`src/rtl/demux_rr_dispatch_if.sv`:
```
// Handshake and status bundle between an upstream producer, the dispatcher and
// eight downstream channels sharing one data bus.
interface demux_rr_dispatch_if #(
  parameter int unsigned DATA_W = 8,
  parameter int unsigned CNT_W  = 16
);
  logic              mode;
  logic [7:0]        en_mask;
  logic [2:0]        fix_sel;
  logic              in_valid;
  logic              in_ready;
  logic [DATA_W-1:0] in_data;
  logic [7:0]        out_valid;
  logic [7:0]        out_ready;
  logic [DATA_W-1:0] out_data;
  logic [2:0]        sel;
  logic              busy;
  logic [CNT_W-1:0]  sent_cnt;

  modport master (
    output mode, en_mask, fix_sel, in_valid, in_data, out_ready,
    input  in_ready, out_valid, out_data, sel, busy, sent_cnt
  );

  modport slave (
    input  mode, en_mask, fix_sel, in_valid, in_data, out_ready,
    output in_ready, out_valid, out_data, sel, busy, sent_cnt
  );
endinterface

```
`src/rtl/demux_rr_dispatch.sv`:
```
// One-deep dispatcher feeding a 1-to-8 demux: holds a word, picks its channel
// round-robin over an enable mask or from a fixed select, and counts deliveries.
module demux_rr_dispatch #(
  parameter int unsigned DATA_W = 8,
  parameter int unsigned CNT_W  = 16
) (
  input logic               clk,
  input logic               rst_n,
  demux_rr_dispatch_if.slave bus
);

  localparam int unsigned N_CH  = 8;
  localparam int unsigned SEL_W = 3;

  localparam logic [0:0] ST_EMPTY = 1'b0;
  localparam logic [0:0] ST_FULL  = 1'b1;

  logic [0:0]        state_q, state_d;
  logic [SEL_W-1:0]  sel_q, sel_d;
  logic [SEL_W-1:0]  ptr_q, ptr_d;
  logic [N_CH-1:0]   valid_q, valid_d;
  logic [DATA_W-1:0] data_q, data_d;
  logic [CNT_W-1:0]  cnt_q, cnt_d;

  logic              tgt_ok;
  logic              pop;
  logic              push;
  logic              in_ready_c;
  logic [SEL_W-1:0]  search_base;
  logic [SEL_W-1:0]  rr_sel;
  logic              rr_found;
  logic [SEL_W-1:0]  target;

  // Handshake qualifiers; a pop frees the slot in the same cycle for back-to-back flow
  always_comb begin
    tgt_ok     = bus.mode | (|bus.en_mask);
    pop        = (state_q == ST_FULL) & bus.out_ready[sel_q];
    in_ready_c = rst_n & tgt_ok & ((state_q == ST_EMPTY) | bus.out_ready[sel_q]);
    push       = bus.in_valid & in_ready_c;
  end

  // Round-robin search starts after the last-served channel; a concurrent pop counts as served
  always_comb begin
    rr_sel      = '0;
    rr_found    = 1'b0;
    search_base = pop ? sel_q : ptr_q;
    for (int unsigned i = 1; i <= N_CH; i++) begin
      if (!rr_found && bus.en_mask[SEL_W'(search_base + SEL_W'(i))]) begin
        rr_found = 1'b1;
        rr_sel   = SEL_W'(search_base + SEL_W'(i));
      end
    end
    target = bus.mode ? bus.fix_sel : rr_sel;
  end

  // Next-state and held-word update
  always_comb begin
    state_d = state_q;
    sel_d   = sel_q;
    ptr_d   = ptr_q;
    valid_d = valid_q;
    data_d  = data_q;
    cnt_d   = cnt_q;

    if (pop) begin
      ptr_d = sel_q;
      cnt_d = cnt_q + CNT_W'(1);
    end

    case (state_q)
      ST_EMPTY: if (push) state_d = ST_FULL;
      ST_FULL:  if (pop && !push) state_d = ST_EMPTY;
      default:  state_d = ST_EMPTY;
    endcase

    if (push) begin
      sel_d   = target;
      data_d  = bus.in_data;
      valid_d = N_CH'(1) << target;
    end else if (pop) begin
      valid_d = '0;
    end
  end

  always_ff @(posedge clk or negedge rst_n) begin
    if (!rst_n) begin
      state_q <= ST_EMPTY;
      sel_q   <= '0;
      ptr_q   <= '1;
      valid_q <= '0;
      data_q  <= '0;
      cnt_q   <= '0;
    end else begin
      state_q <= state_d;
      sel_q   <= sel_d;
      ptr_q   <= ptr_d;
      valid_q <= valid_d;
      data_q  <= data_d;
      cnt_q   <= cnt_d;
    end
  end

  assign bus.in_ready  = in_ready_c;
  assign bus.out_valid = valid_q;
  assign bus.out_data  = data_q;
  assign bus.sel       = sel_q;
  assign bus.busy      = (state_q == ST_FULL);
  assign bus.sent_cnt  = cnt_q;

endmodule

```
`src/flat_wrapper.sv`:
```
// flat-port wrapper written by rule: the top's interface ports become plain ports
module demux_rr_dispatch_flat 
#(
  parameter int unsigned DATA_W = 8,
  parameter int unsigned CNT_W  = 16
)
  (clk, rst_n, bus_mode, bus_en_mask, bus_fix_sel, bus_in_valid, bus_in_data, bus_out_ready, bus_in_ready, bus_out_valid, bus_out_data, bus_sel, bus_busy, bus_sent_cnt);
  demux_rr_dispatch_if #(.DATA_W(DATA_W), .CNT_W(CNT_W)) bus_i ();
  input logic clk;
  input logic rst_n;
  input wire logic [$bits(bus_i.mode)-1:0] bus_mode;
  input wire logic [$bits(bus_i.en_mask)-1:0] bus_en_mask;
  input wire logic [$bits(bus_i.fix_sel)-1:0] bus_fix_sel;
  input wire logic [$bits(bus_i.in_valid)-1:0] bus_in_valid;
  input wire logic [$bits(bus_i.in_data)-1:0] bus_in_data;
  input wire logic [$bits(bus_i.out_ready)-1:0] bus_out_ready;
  output wire logic [$bits(bus_i.in_ready)-1:0] bus_in_ready;
  output wire logic [$bits(bus_i.out_valid)-1:0] bus_out_valid;
  output wire logic [$bits(bus_i.out_data)-1:0] bus_out_data;
  output wire logic [$bits(bus_i.sel)-1:0] bus_sel;
  output wire logic [$bits(bus_i.busy)-1:0] bus_busy;
  output wire logic [$bits(bus_i.sent_cnt)-1:0] bus_sent_cnt;
  assign bus_i.mode = bus_mode;
  assign bus_i.en_mask = bus_en_mask;
  assign bus_i.fix_sel = bus_fix_sel;
  assign bus_i.in_valid = bus_in_valid;
  assign bus_i.in_data = bus_in_data;
  assign bus_i.out_ready = bus_out_ready;
  assign bus_in_ready = bus_i.in_ready;
  assign bus_out_valid = bus_i.out_valid;
  assign bus_out_data = bus_i.out_data;
  assign bus_sel = bus_i.sel;
  assign bus_busy = bus_i.busy;
  assign bus_sent_cnt = bus_i.sent_cnt;
  demux_rr_dispatch #(.DATA_W(DATA_W), .CNT_W(CNT_W)) u_core (.clk(clk), .rst_n(rst_n), .bus(bus_i));
endmodule
```
`config.mk`:
```
export PLATFORM = ihp-sg13g2
export DESIGN_NAME = demux_rr_dispatch_flat
export DESIGN_NICKNAME = d
export VERILOG_FILES = /design/src/rtl/demux_rr_dispatch_if.sv /design/src/rtl/demux_rr_dispatch.sv /design/src/flat_wrapper.sv
export SDC_FILE = /design/constraint.sdc
export NUM_CORES = 1
export LEC_CHECK = 0
export BUFFER_PORTS_ARGS = -buffer_cell sg13g2_buf_4
export CAP_MARGIN = 20
export CORE_UTILIZATION = 45
export CTS_BUF_LIST = sg13g2_buf_4 sg13g2_buf_8
export DETAILED_ROUTE_END_ITERATION = 8
export PLACE_DENSITY = 0.63
export SYNTH_ARGS = -nofsm -noshare
export SYNTH_HDL_FRONTEND = slang
export SYNTH_SLANG_ARGS = --single-unit
```
`constraint.sdc`:
```
create_clock -name clk -period 3.3 [get_ports clk]
set_input_delay 0.495 -clock clk [delete_from_list [all_inputs] [get_ports clk]]
set_output_delay 0.495 -clock clk [all_outputs]
set_load 0.02 [all_outputs]
```
==> results of run 1 <==
## Yosys cell counts, types with 2 or more instances
cell type,number,share of area [%]
nor4_1,5,0.90
a22oi_1,14,2.5
nor3_1,9,1.4
xor2_1,6,1.4
mux2_1,20,6.0
buf_1,23,2.8
nand3_1,17,2.6
and3_1,3,0.63
o21ai_1,26,3.9
nand4_1,20,3.6
nand3b_1,5,1.1
buf_2,6,0.90
and4_1,10,2.4
nand2_1,43,5.2
a21oi_2,3,0.72
nor2_1,21,2.5
or2_1,6,0.90
a21o_1,24,5.0
or4_1,3,0.72
buf_4,5,1.2
nor2_2,5,0.90
or3_1,4,0.84
nand2b_1,3,0.45
and2_1,13,2.0
a221oi_1,18,4.3
buf_16,2,1.5
mux4_1,4,2.5
dfrbpq_1,39,32
xnor2_1,14,3.4
inv_1,17,1.5
nor2b_1,7,1.1
a21oi_1,16,2.4
## worst max-delay path, cell delays in order
cell and delay [ns]:
buf_4 0.06, mux2_1 0.10, mux4_1 0.26, buf_1 0.18, buf_1 0.18, a21o_1 0.15
nand4_1 0.32, mux4_1 0.33, a21o_1 0.15, nor4_2 0.16, or2_1 0.11, a221oi_1 0.10
a21o_1 0.19, o21ai_1 0.10
## path summary, 6_finish.rpt
kind                            slack [ns]                                 from  depth (start not counted)                                  end
worst max-delay path                  0.51                     bus_out_ready[0]                         14  u_core.bus.out_valid[3]$_DFFE_PN0P_
worst min-delay path                  0.29  u_core.bus.sent_cnt[15]$_DFFE_PN0P_                          1  u_core.bus.sent_cnt[15]$_DFFE_PN0P_
worst max register to register        0.53        u_core.bus.sel[2]$_DFFE_PN0P_                         13  u_core.bus.out_valid[3]$_DFFE_PN0P_
worst min register to register        0.29  u_core.bus.sent_cnt[15]$_DFFE_PN0P_                          1  u_core.bus.sent_cnt[15]$_DFFE_PN0P_
max in group asynchronous             2.08                                rst_n                          4            u_core.ptr_q[1]$_DFF_PN1_
min in group asynchronous             0.47                                rst_n                          1   u_core.bus.out_data[5]$_DFFE_PN0P_
## state kept, by name (all words and copies together) (netlist names)
signal	flops
u_core.ptr_q	3
u_core.bus.sent_cnt	16
u_core.bus.out_data	8
u_core.bus.busy	1
u_core.bus.sel	3
u_core.bus.out_valid	8
## through the flow
stage	util (%)	setup slack (ns)	hold slack (ns)
2_1_floorplan	-	0.959	0.320
3_3_place_gp	53.2	0.371	0.273
6_report	54.2	0.508	0.287
3_5_place_dp	53.2	0.327	0.278
5_1_grt	54.2	0.276	0.307
4_1_cts	54.2	0.542	0.292
## layout by cell type, fill, tap and decap left out
master,instances
buf_4,76
buf_1,44
nand2_1,43
dfrbpq_1,39
o21ai_1,26
a21o_1,24
nor2_1,21
mux2_1,20
nand4_1,20
inv_1,18
a221oi_1,18
nand3_1,17
a21oi_1,16
xnor2_1,14
a22oi_1,14
and2_1,13
and4_1,10
nor3_1,9
nor2b_1,7
xor2_1,6
or2_1,6
nor2_2,5
nor4_1,5
nand3b_1,5
mux4_1,4
or3_1,4
a21oi_2,3
nand2b_1,3
and3_1,3
or4_1,3
buf_2,2
inv_2,1
nand2_2,1
a21o_2,1
nor4_2,1
## where the power goes
part	total [mW]	internal, mW	switching (mW)
sequential	0.922	0.833	0.0880
clock	0.206	0.101	0.105
combinational	2.13	0.891	1.23
total	3.25	1.83	1.43
## layer usage
metal	global-route usage, %	vias up
Metal1	-	1721
Metal2	21.7	1633
Metal3	13.8	122
Metal4	0.223	4
Metal5	0	-
## cell type report
class | instances | area share [%]
Multi-Input combinational cell | 322 | 51.2
Inverter | 18 | 1.41
Sequential cell | 39 | 27.0
Clock inverter | 1 | 0.0768
Clock buffer | 9 | 1.84
Timing Repair Buffer | 113 | 18.5
## cell families (layout without fill, tap and decap cells)
group	after synthesis	in the layout	share of synthesized area (%)
AND/OR/NAND/NOR	176	176	27.5
AO/OA/AOI/OAI	102	102	19.1
buffers and inverters	55	141	8.40
flip-flops	39	39	31.6
multiplexers	24	24	8.52
XOR/XNOR	20	20	4.80
==> flow_summary.toml, run 1 <==
[global_routing]
grt_pass1_vias = 3516
overflow = 0
grt_max_degree = 9
antenna_found_initial = 0
grt_use_total_pct = 8.70
grt_pass1_wl_um = 22900

[run]
maxCapViolCount = 0

[power_and_ir_drop]
cellPowerDensity_nw_per_um2 = 459
p_total_mw = 3.25
peakVddDrop_mv = 5.05
power.leakage_nw = 414

[routing]
drt_iter0_drc = 256
drt-metal2-wl_um = 7210
avgViaCountPerCell = 6.93
wl_metal3_um = 6630
ant_nets = 0
metal4_length_um = 616
avgRoutedWirePerCell_um = 28.9
num_vias = 3480
top_layer = "Metal5"
wirelength_um = 14500
drc_errors = 0
drt_first_pass_iters = 4

[critical_path]
end_kind = "flop"
critPathMaxFanout = 8
arrival_ns = 2.89
start_kind = "input pin"
criticalPathCategory = "in2reg"
required_ns = 3.40

[synth]
ys_types = 37
avgSynthCellArea_um2 = 14.5
synth_nets = 447
ys_ff_latch = 39
synth_ff_type = "dfrbpq_1"
yosysSeqAreaShare_pct = 31.6
syn_inst = 416
synth-warning-count = 1
syn-cell-area_um2 = 6050

[clock_network]
clock-sinks = 39
post_cts_resize_count = 0
htreeDepth = 3
numCtsBuffers = 9
cts-hold-fix-buffers = 0
insertion_delay_ns = 0.23
clk_pin_slew_worst_paths_ns = 0.04
clock-root-buffer = "buf_4"
cts_tree = "built"
cts_setup_buffers = 0
clockBufferDepth = 2

[floorplan]
core_region_area_um2 = 13100
io_pins = 68
fp-row-count = 30
start_util_pct = 46.3
dieArea_um2 = 22800
taps = 0
fp.dieW_um = 151
dieHeight_um = 151

[layout]
nFillCells = 755
layout-drive-gt1-share_pct = 17.9
num_antenna_cells = 0
multi_input_area_um2 = 3630
final_cells = 502
final_nets = 534
syn_to_final_growth_pct = 17.2
postLayoutCellArea_um2 = 7080
register_area_um2 = 1910

[min_path]
hp-class = "reg2reg"

[sta]
tns_ns = 0
fmax_ghz = 0.358
worst_slew_pin_slew_ns = 0.356
finalCritPeriodShare_pct = 84.6
rsz0062_at_grt = "false"
finalHoldViolations = 0
relSlewSlack_pct = 85.8
period_minus_slack_ns = 2.79
finalClockSkew_ns = 0.00406
maxSlewViolCount = 0
drv_fanout = 0
setup_viol = 0

[place]
gpl.final_weighted_congestion = 0.529
placed_area_um2 = 6950
place_hpwl_um = 11800
dpl.cell_count = 492
io_buffers = 67

[outcome]
status = "completed"
Note: power is estimated with default switching activity, not from simulation.
==> run 2, diff against run 1 <==
==> constraint.sdc (replaced) <==
create_clock -name clk -period 2.7 [get_ports clk]
set_input_delay 0.405 -clock clk [delete_from_list [all_inputs] [get_ports clk]]
set_output_delay 0.405 -clock clk [all_outputs]
set_load 0.02 [all_outputs]
==> run 2 against run 1 <==
Compared with the run above:
- final cell count up 7.0%
- combinational power is 38% higher
- clock skew rose by 0.00079 ns
- sequential power increased by 21%
- setup slack got worse by 0.33 ns
- core utilization up 2.9 points
- sequential share of layout area is 1.3 points lower
- global-route usage up 0.20 points
- clock-buffer cell count unchanged
==> flow_summary.toml, run 2 (synthesis results as in run 1) <==
[layout]
final_cell_mix = "buf_4, buf_1, nand2_1"
largest_register_ffs = 16
final_nets = 569
num_antenna_cells = 0
layout_commonest_cell = "buf_4"
layout-drive-gt1-share_pct = 19.7
nFillCells = 727
final_cells = 537
postLayoutCellArea_um2 = 7460
syn_to_final_growth_pct = 23.4

[place]
io_buffers = 67
placed_area_um2 = 7280
gpl.final_weighted_congestion = 0.488
place_hpwl_um = 12300
dpl.cell_count = 522
pre_cts_ws_ns = -0.0156

[floorplan]
start_util_pct = 46.3
dieArea_um2 = 22800
io_pins = 68
fp.dieW_um = 151
fp-row-count = 30
dieHeight_um = 151
taps = 0
core_region_area_um2 = 13100

[min_path]
hp-class = "reg2reg"

[critical_path]
path_cells = "mux2_1, mux4_1, buf_1, and2_1, a221oi_1, a22oi_1, o21ai_1, or2_1, nor2_1, a221oi_1, buf_2, a21o_1, o21ai_1"
max_stage_delay_ns = 0.30
start_kind = "flop"
required_ns = 2.80
criticalPathCategory = "reg2reg"
critPathMaxFanout = 8
r2r_slack_ns = 0.18
end_kind = "flop"
arrival_ns = 2.63
cp_slowest_cell = "mux4_1"

[global_routing]
grt_max_degree = 9
grt_use_total_pct = 8.91
grt_pass1_wl_um = 23200
grt_pass1_vias = 3480
overflow = 0
antenna_found_initial = 0

[power_and_ir_drop]
p_total_mw = 4.30
power.leakage_nw = 397
peakVddDrop_mv = 6.22
cellPowerDensity_nw_per_um2 = 577

[sta]
fmax_ghz = 0.396
hold_ws_ns = 0.289
fin_ws_ns = 0.176
worst_slew_pin_slew_ns = 0.322
maxSlewViolCount = 0
setup_viol = 0
relSlewSlack_pct = 87.1
finalCritPeriodShare_pct = 93.5
finalHoldViolations = 0
period_minus_slack_ns = 2.52
drv_fanout = 0
finalClockSkew_ns = 0.00485

[clock_network]
clock-root-buffer = "buf_4"
cts-hold-fix-buffers = 0
clockBufferDepth = 2
htreeDepth = 3
insertion_delay_ns = 0.22
clk_pin_slew_worst_paths_ns = 0.04
clock-sinks = 39
numCtsBuffers = 9
cts_tree = "built"

[outcome]
status = "completed"

[routing]
metal4_length_um = 812
num_vias = 3645
drc_errors = 0
drt-metal2-wl_um = 7400
wirelength_um = 14900
drt_iter0_drc = 287
avgRoutedWirePerCell_um = 27.7
ant_nets = 0
drt_first_pass_iters = 5
wl_metal3_um = 6610
avgViaCountPerCell = 6.79

[run]
maxCapViolCount = 0
==> run 2: metrics by stage <==
| stage | setup TNS, ns | utilization (%) |
|---|---|---|
| floorplan | 0 | - |
| global placement | 0 | 55.7 |
| detailed placement | -0.0542 | 55.7 |
| CTS | 0 | 56.7 |
| global route | -0.0207 | 57.1 |
| finish | 0 | 57.1 |
==> run 2: final timing paths <==
path / endpoint / depth (start not counted) / startpoint
hold / removal: u_core.bus.out_valid[4]$_DFFE_PN0P_ / 2 / u_core.bus.out_valid[4]$_DFFE_PN0P_
min in group asynchronous: u_core.bus.out_data[4]$_DFFE_PN0P_ / 1 / rst_n
hold reg to reg: u_core.bus.out_valid[4]$_DFFE_PN0P_ / 2 / u_core.bus.out_valid[4]$_DFFE_PN0P_
setup / recovery: u_core.bus.out_valid[2]$_DFFE_PN0P_ / 13 / u_core.bus.sel[2]$_DFFE_PN0P_
setup reg to reg: u_core.bus.out_valid[2]$_DFFE_PN0P_ / 13 / u_core.bus.sel[2]$_DFFE_PN0P_
max in group asynchronous: u_core.bus.sent_cnt[4]$_DFFE_PN0P_ / 6 / rst_n
==> run 2: cell type report <==
class	count	area, um2	area share (%)
clock buffer	9	131	1.75
multi-input combinational	322	3630	48.6
inverter	18	99.8	1.34
clock inverter	1	5.44	0.0730
sequential	39	1910	25.6
timing repair buffer	148	1680	22.6
==> run 2: worst max-delay path: cells and delay by family (launching register included) <==
kind	cells	cell delay [ns]
compound gates	6	1.10
mux	2	0.47
simple gates	3	0.37
buf+inv	2	0.24
flops	1	0.22
==> run 2: timing repair <==
| action | in CTS | in global routing |
|---|---|---|
| resized for setup | 0 | 3 |
| endpoints found under the setup margin | 0 | 10 |
| setup buffers | 0 | 5 |
| hold endpoints to repair | 0 | 0 |
==> run 2: power by group <==
group	total (mW)	internal, mW	switching [mW]
sequential	1.12	1.02	0.0977
clock	0.249	0.123	0.125
combinational	2.94	1.34	1.60
total	4.30	2.48	1.82
==> run 2: metal layers <==
layer	vias up	track usage (%)	share of wire, %
Metal1	1791	-	-
Metal2	1697	22.8	50
Metal3	149	13.7	44
Metal4	8	0.122	5.5
Metal5	-	0	0.30
==> run 3, diff against run 2 <==
==> constraint.sdc (replaced) <==
create_clock -name clk -period 2.9 [get_ports clk]
set_input_delay 0.435 -clock clk [delete_from_list [all_inputs] [get_ports clk]]
set_output_delay 0.435 -clock clk [all_outputs]
set_load 0.02 [all_outputs]
==> run 3 against run 2 <==
Compared with the run above:
- clock skew increased by 0.0016 ns
- hold slack worse by 0.0062 ns
- wire length down 3.5%
- largest cell class unchanged
==> flow_summary.toml, run 3 (synthesis results as in run 1) <==
[floorplan]
start_util_pct = 46.3
fp.dieW_um = 151
dieArea_um2 = 22800
io_pins = 68
taps = 0
fp-row-count = 30
core_region_area_um2 = 13100
dieHeight_um = 151

[layout]
num_antenna_cells = 0
nFillCells = 747
syn_to_final_growth_pct = 18.5
layout-drive-gt1-share_pct = 18.1
final_cell_mix = "buf_4, buf_1, nand2_1"
final_core_util_pct = 54.9
layout_commonest_cell = "buf_4"
final_nets = 541
largest_register_ffs = 16
multi_input_area_um2 = 3630
postLayoutCellArea_um2 = 7170
register_area_um2 = 1910

[sta]
worst_slew_pin_slew_ns = 0.286
fmax_ghz = 0.379
finalCritPeriodShare_pct = 91.1
period_minus_slack_ns = 2.64
tns_ns = 0
relSlewSlack_pct = 88.6
hold_ws_ns = 0.283
finalHoldViolations = 0
finalClockSkew_ns = 0.00642
maxSlewViolCount = 0
setup_viol = 0
drv_fanout = 0
rsz0062_at_grt = "false"

[clock_network]
numCtsBuffers = 9
clock-sinks = 39
clock-root-buffer = "buf_4"
clk_pin_slew_worst_paths_ns = 0.04
cts_setup_buffers = 0
insertion_delay_ns = 0.22
cts_tree = "built"
clockBufferDepth = 2
post_cts_resize_count = 0
cts-hold-fix-buffers = 0
htreeDepth = 3

[routing]
ant_nets = 0
drt_first_pass_iters = 4
avgRoutedWirePerCell_um = 28.2
drt-metal2-wl_um = 7190
wl_metal3_um = 6550
metal4_length_um = 596
drt_iter0_drc = 191
wirelength_um = 14300
drc_errors = 0
num_vias = 3483
avgViaCountPerCell = 6.84
top_layer = "Metal4"

[power_and_ir_drop]
p_total_mw = 3.75
peakVddDrop_mv = 10.0
power.internal_mw = 2.13
pwr-share-clk_pct = 6.1
swShare_pct = 43.2
p_comb_share_pct = 66.2
p_sw_mw = 1.62
power.leakage_nw = 409
p_seq_share_pct = 27.8
cellPowerDensity_nw_per_um2 = 523

[place]
placed_area_um2 = 7030
gpl.final_weighted_congestion = 0.520
place_hpwl_um = 11700
io_buffers = 67

[critical_path]
required_ns = 2.99
max_stage_delay_ns = 0.32
path_cells = "mux2_1, mux4_1, buf_2, and2_1, nor2_2, buf_8, inv_1, xnor2_1, nand2_1, a221oi_1, a21o_2, a221oi_1, o21ai_1, o21ai_1"
cp_slowest_cell = "mux4_1"
start_kind = "flop"
end_kind = "flop"
crit_family = "compound AO/OA/AOI/OAI gates"
criticalPathCategory = "reg2reg"
arrival_ns = 2.74
path_buf_inv = 3
critPathMaxFanout = 8

[global_routing]
grt_max_degree = 9
grt_use_total_pct = 8.64
overflow = 0
grt_pass1_wl_um = 22600
grt_pass1_vias = 3489
antenna_found_initial = 0

[run]
maxCapViolCount = 0

[outcome]
status = "completed"

[min_path]
hp-class = "reg2reg"
[run 3: cell types whose count changed in the layout (fill, tap and decap cells not counted), sizes merged]
cell,delta
buf,-28
[run 3: layout make-up]
cell class                 count  share of cell area [%]
clock inverter                 1                  0.0759
timing repair buffer         120                    19.4
inverter                      18                    1.39
sequential                    39                    26.7
clock buffer                   9                    1.82
multi-input combinational    322                    50.6
[run 3: worst paths after layout]
path	cells past startpoint	start	to	slack, ns
min	1	u_core.bus.sent_cnt[15]$_DFFE_PN0P_	u_core.bus.sent_cnt[15]$_DFFE_PN0P_	0.28
min reg2reg	1	u_core.bus.sent_cnt[15]$_DFFE_PN0P_	u_core.bus.sent_cnt[15]$_DFFE_PN0P_	0.28
max in group asynchronous	6	rst_n	u_core.bus.sent_cnt[3]$_DFFE_PN0P_	1.38
min in group asynchronous	1	rst_n	u_core.bus.out_data[2]$_DFFE_PN0P_	0.40
max reg2reg	14	u_core.bus.sel[2]$_DFFE_PN0P_	u_core.bus.out_valid[6]$_DFFE_PN0P_	0.26
max	14	u_core.bus.sel[2]$_DFFE_PN0P_	u_core.bus.out_valid[6]$_DFFE_PN0P_	0.26
[run 3: per-stage QoR]
stage               instances  setup slack, ns
floorplan                 416            0.619
CTS                       509            0.299
global route              509           0.0786
finish                    509            0.259
global placement          499            0.180
detailed placement        499            0.149
[run 3: power groups by stage]
stage	Clock (mW)	Sequential, mW	Combinational (mW)
2_1_floorplan	0	1.08	1.78
6_report	0.228	1.04	2.48
4_1_cts	0.234	1.04	2.45
3_5_place_dp	0	1.05	2.44
5_1_grt	0.260	1.06	2.70
3_3_place_gp	0	1.05	2.44
[run 3: worst reg2reg max path, stage delays in order (launching register included)]
cell and delay, ns:
dfrbpq_1 0.26, mux2_1 0.20, mux4_1 0.32, buf_2 0.16, and2_1 0.13, nor2_2 0.17, buf_8 0.14, inv_1 0.09
xnor2_1 0.14, nand2_1 0.08, a221oi_1 0.12, a21o_2 0.16, a221oi_1 0.27, o21ai_1 0.18, o21ai_1 0.11
[run 3: routing by layer]
| layer | vias up | global-route usage, % |
|---|---|---|
| Metal1 | 1734 | - |
| Metal2 | 1616 | 21.4 |
| Metal3 | 133 | 13.7 |
| Metal4 | 0 | 0.264 |
| Metal5 | - | 0 |
